### src/rtl/alu_resp_tx.sv
// alu_resp_tx
// Frames one ALU result word into a byte-stream response packet and drives it
// out on an AXI-Stream byte interface toward uart_tx.
//   Packet: HDR (RespHeader), LEN_L, LEN_H, then DataWidth/8 data bytes LSB
//   first, optionally followed by an XOR checksum byte.
// Optional feature macro: ALU_RESP_CHECKSUM_EN (appends the CSUM byte).
// Ports:
//   clk_i            system clock
//   rst_ni           synchronous active-low reset
//   s_data_i         ALU result to send
//   s_valid_i        result valid
//   s_ready_o        block can accept a result (IDLE only)
//   m_axis_tdata_o   byte to uart_tx (registered, stable until accepted)
//   m_axis_tvalid_o  byte valid (high for the whole packet)
//   m_axis_tready_i  uart_tx accepts byte
//   busy_o           packet in flight
//   pkt_count_o      completed packets, wraps FFFF->0000
module alu_resp_tx #(
  parameter int          DataWidth  = 32,
  parameter logic [7:0]  RespHeader = 8'hA5
) (
  input  logic                 clk_i,
  input  logic                 rst_ni,
  input  logic [DataWidth-1:0] s_data_i,
  input  logic                 s_valid_i,
  output logic                 s_ready_o,
  output logic [7:0]           m_axis_tdata_o,
  output logic                 m_axis_tvalid_o,
  input  logic                 m_axis_tready_i,
  output logic                 busy_o,
  output logic [15:0]          pkt_count_o
);

  localparam int          NumBytes = DataWidth / 8;
  localparam logic [15:0] LenVal   = 16'(NumBytes);
  localparam logic [7:0]  LastIdx  = 8'(NumBytes - 1);

  if ((DataWidth % 8) != 0 || DataWidth < 8 || DataWidth > 2040) begin : g_param_check
    $error("alu_resp_tx: DataWidth must be a multiple of 8 in 8..2040");
  end

`ifdef ALU_RESP_CHECKSUM_EN
  typedef enum logic [2:0] {IDLE, HDR, LEN_L, LEN_H, DATA, CSUM} state_t;
`else
  typedef enum logic [2:0] {IDLE, HDR, LEN_L, LEN_H, DATA} state_t;
`endif

  state_t               state_r;
  state_t               state_s;
  logic [DataWidth-1:0] shift_r;
  logic [7:0]           idx_r;
  logic [7:0]           tdata_r;
  logic                 valid_r;
  logic                 ready_r;
  logic [15:0]          pkt_count_r;
  logic                 hs_s;
  logic                 cap_s;
`ifdef ALU_RESP_CHECKSUM_EN
  logic [7:0]           csum_r;
`endif

  assign s_ready_o       = ready_r;
  assign m_axis_tdata_o  = tdata_r;
  assign m_axis_tvalid_o = valid_r;
  assign busy_o          = valid_r;
  assign pkt_count_o     = pkt_count_r;

  // Next-state logic; a byte only advances on a tvalid&tready handshake.
  always_comb begin
    state_s = state_r;
    hs_s    = valid_r && m_axis_tready_i;
    cap_s   = (state_r == IDLE) && s_valid_i && ready_r;
    case (state_r)
      IDLE:    if (cap_s) state_s = HDR;   else state_s = IDLE;
      HDR:     if (hs_s)  state_s = LEN_L; else state_s = HDR;
      LEN_L:   if (hs_s)  state_s = LEN_H; else state_s = LEN_L;
      LEN_H:   if (hs_s)  state_s = DATA;  else state_s = LEN_H;
      DATA: begin
        if (hs_s && idx_r == LastIdx) begin
`ifdef ALU_RESP_CHECKSUM_EN
          state_s = CSUM;
`else
          state_s = IDLE;
`endif
        end else begin
          state_s = DATA;
        end
      end
`ifdef ALU_RESP_CHECKSUM_EN
      CSUM:    if (hs_s)  state_s = IDLE;  else state_s = CSUM;
`endif
      default: state_s = IDLE;
    endcase
  end

  // State register plus datapath: capture, byte sequencing, checksum, counter.
  always_ff @(posedge clk_i) begin
    if (!rst_ni) begin
      state_r     <= IDLE;
      shift_r     <= '0;
      idx_r       <= 8'h00;
      tdata_r     <= 8'h00;
      valid_r     <= 1'b0;
      ready_r     <= 1'b0;
      pkt_count_r <= 16'h0000;
`ifdef ALU_RESP_CHECKSUM_EN
      csum_r      <= 8'h00;
`endif
    end else begin
      state_r <= state_s;
      // Ready/valid are registered copies of the next state's decode.
      ready_r <= (state_s == IDLE);
      valid_r <= (state_s != IDLE);
`ifdef ALU_RESP_CHECKSUM_EN
      // Running XOR of every byte already accepted in this packet.
      if (state_r == IDLE) csum_r <= 8'h00;
      else if (hs_s)       csum_r <= csum_r ^ tdata_r;
`endif
      case (state_r)
        IDLE: begin
          if (cap_s) begin
            shift_r <= s_data_i;
            tdata_r <= RespHeader;
            idx_r   <= 8'h00;
          end
        end
        HDR:   if (hs_s) tdata_r <= LenVal[7:0];
        LEN_L: if (hs_s) tdata_r <= LenVal[15:8];
        LEN_H: begin
          if (hs_s) begin
            tdata_r <= shift_r[7:0];
            shift_r <= shift_r >> 8;
            idx_r   <= 8'h00;
          end
        end
        DATA: begin
          if (hs_s) begin
            if (idx_r == LastIdx) begin
`ifdef ALU_RESP_CHECKSUM_EN
              // csum_r lacks the byte being accepted now, so fold it in here.
              tdata_r <= csum_r ^ tdata_r;
`else
              tdata_r     <= 8'h00;
              pkt_count_r <= pkt_count_r + 16'd1;
`endif
            end else begin
              tdata_r <= shift_r[7:0];
              shift_r <= shift_r >> 8;
              idx_r   <= idx_r + 8'd1;
            end
          end
        end
`ifdef ALU_RESP_CHECKSUM_EN
        CSUM: begin
          if (hs_s) begin
            tdata_r     <= 8'h00;
            pkt_count_r <= pkt_count_r + 16'd1;
          end
        end
`endif
        default: ;
      endcase
    end
  end

endmodule
### config.mk
export PLATFORM = asap7
export DESIGN_NAME = alu_resp_tx
export DESIGN_NICKNAME = d
export VERILOG_FILES = /design/src/rtl/alu_resp_tx.sv
export SDC_FILE = /design/constraint.sdc
export NUM_CORES = 1
export LEC_CHECK = 0
export ABC_AREA = 1
export BUFFER_PORTS_ARGS = -buffer_cell BUFx2_ASAP7_75t_R
export CORE_MARGIN = 2.5
export CORE_UTILIZATION = 35
export CORNER = BC
export DETAILED_ROUTE_END_ITERATION = 8
export SKIP_LAST_GASP = 1
export SYNTH_ARGS = -nofsm -noshare
export SYNTH_HDL_FRONTEND = slang
export SYNTH_SLANG_ARGS = --single-unit
### constraint.sdc
# times in ps, capacitances in fF
create_clock -name clk_i -period 219 [get_ports clk_i]
set_clock_uncertainty 10 [all_clocks]
set_input_delay 32.85 -clock clk_i [delete_from_list [all_inputs] [get_ports clk_i]]
set_output_delay 32.85 -clock clk_i [all_outputs]
set_load 1 [all_outputs]
==> flow_metrics.tcl <==
set metrics [dict create \
    status "finished, final reports clean" \
    clockRootBuffer "BUFx4" \
    slew_viol_final 0 \
    period_share 0.965 \
    worstSkewPairLatency_ps 48 \
    wl_m3_um 542 \
    ys_seq_area_frac 0.332 \
    utilization 0.453 \
    synth_comb_area_leader "simple AND/OR/NAND/NOR gates" \
    end_kind "flip-flop" \
    hpwl_um 919 \
    synthXorXnorAreaFrac 0.0159 \
    ir_worst_vdd_uv 5170 \
    wl_per_cell_um 1.59 \
    power.leakage_nw 45.9 \
    drt-total-wl_mm 1.17 \
    port_buffers 62 \
    nets 674 \
    required_ps 249 \
    layout_commonest_cell "NOR2x1" \
    die_x_um 18.1 \
    path_clk_slew_ps 18 \
    clock_path_buffers 2 \
    post-place-ws_ps 0.187 \
    core_region_area_um2 166 \
    syn_avg_cell_area_um2 0.119 \
    min_from "s_data_i[4]" \
    finalHoldViolCount 0 \
    path_max_fanout 24 \
    route.detailed.drc 0 \
    routed-wl-m4_um 66 \
    hold_slack_ps 2.44 \
    synth_cells 507 \
    area_growth_pct 24.0 \
    drt-initial-drc-count 69 \
    ys_ff_latch 69 \
    die_area_um2 329 \
    fmaxAchievable_mhz 4730 \
    postLayoutSetupSlackWorst_ps 7.75 \
    chipHeight_um 18.1 \
    grt_pass1_vias 4105 \
    grt-ovfl-total 0 \
    layout-drive-gt1-share 0.328 \
    firstDrtPassIters 4 \
    cp-startpoint "state_r[0]" \
    syn-cell-area_um2 60.5 \
    slew-limit-headroom 0.801 \
    synth_fa_ha_area_frac 0 \
    h-tree-depth 3 \
    ant_nets 0 \
    viasPerCell 5.86 \
    rows 47 \
    cap_viol_max_count 0 \
    synth_compound_area_frac 0.226 \
    initial_core_util 0.365 \
    crit_type "flip-flop to flip-flop" \
    wl_m2_um 473 \
    final_cell_mix "NOR2x1, BUFx2, DFFHQNx1" \
    grt_pass1_wl_mm 1.91 \
    gp_routability_congestion 0.541 \
    tns_ps 0 \
    diodes 0 \
    min_period_ps 211 \
    synth_nets 543 \
    cts_made_buffers 9 \
    cts_tree "built" \
    grtUsageTotal 0.0448 \
    io-pin-count 63 \
    worstPathArrival_ps 241 \
    r2r_start "state_r[0]" \
    cts_sinks 69 \
    setup_viol 0 \
    grt_max_degree 34 \
    p_total_mw 1.57 \
    powerDensity_mw_per_mm2 20900 \
    num_vias 4320 \
    yosys_warnings 1 \
    synth_cell_types 26 \
    hold_class "input port to flip-flop" \
    tightest_slew_ps 63.6 \
    critPathLaunchType "flip-flop" \
    yosys.area_share.simple 0.347 \
]
where the power goes:
group,internal [mW],total [mW],switching (mW),leakage (nW)
clock,0.277,0.465,0.188,2.13
combinational,0.207,0.456,0.250,32.5
sequential,0.599,0.644,0.0450,11.3
Yosys cell counts:
master / count / area share
XOR2x2: 6 / 0.016
BUFx12f: 1 / 0.0043
NAND2x1: 38 / 0.055
NAND2x2: 6 / 0.014
BUFx3: 8 / 0.012
NAND3x1: 6 / 0.016
OR2x2: 1 / 0.0014
INVx2: 3 / 0.0029
OAI21x1: 23 / 0.044
DFFHQNx1: 69 / 0.33
NOR2x2: 4 / 0.0096
AOI211x1: 1 / 0.0029
INVx1: 43 / 0.031
NOR3x1: 6 / 0.016
AND3x1: 4 / 0.0058
OA21x2: 13 / 0.022
AOI21x1: 31 / 0.060
AND2x2: 12 / 0.017
NOR2x1: 142 / 0.21
INVx3: 2 / 0.0024
OR4x1: 1 / 0.0017
AND4x1: 3 / 0.0051
BUFx4f: 3 / 0.0058
BUFx6f: 3 / 0.0072
BUFx2: 11 / 0.013
AO21x1: 67 / 0.097
what timing repair did:
action,CTS,global route
resized for setup,0,2
setup buffers,0,2
hold buffers,26,8
endpoints found under the hold margin,18,8
setup endpoints to repair,0,41
layout make-up:
| cell class | instances | area [µm²] |
|---|---|---|
| Fill cell | 865 | 90.8 |
| Multi-Input combinational cell | 364 | 35.7 |
| Sequential cell | 69 | 20.1 |
| Timing Repair Buffer | 146 | 11.8 |
| Tap cell | 94 | 2.74 |
| Clock buffer | 14 | 2.26 |
| Inverter | 48 | 2.20 |
| Clock inverter | 2 | 0.175 |
worst max-delay path: stages (launching register included):
cell      delay (ps)
DFFHQNx2          52
NAND2x2           16
BUFx6f            16
NOR2x2            15
AOI21x1           15
NAND2x2           18
BUFx6f            27
AO21x1            22
NOR2x1             7
registers in the layout, summed over array words and instances, names as in the netlist:
signal and count:
busy_o 1, pkt_count_o 16, idx_r 8, shift_r 32
m_axis_tdata_o 8, state_r 3, s_ready_o 1
per-stage QoR:
stage	cell area [µm²]	instances
floorplan	60.5	507
global placement	69.9	685
detailed placement	69.9	685
CTS	74.2	727
global route	75.1	737
finish	75.1	737
per-layer routing:
layer | up-vias | GRT usage | share of wire
M1 | 1872 | - | -
M2 | 2239 | 0.0956 | 0.40
M3 | 142 | 0.0840 | 0.46
M4 | 67 | 0.0116 | 0.056
M5 | 0 | 0.0286 | 0.078
M6 | 0 | 0 | 0
M7 | - | 0 | 0
cells by family after synthesis:
| group | count (synthesis) |
|---|---|
| compound gates | 135 |
| xor+xnor | 6 |
| buf+inv | 74 |
| flops | 69 |
| simple gates | 223 |
final timing paths:
kind / cells after the start / slack, ps / end
min reg2reg: 1 / 30 / pkt_count_o[10]
min: 4 / 2 / shift_r[4]
max reg2reg: 8 / 8 / shift_r[5]
max: 8 / 8 / shift_r[5]
No activity file was read; power rests on OpenSTA's default activity.
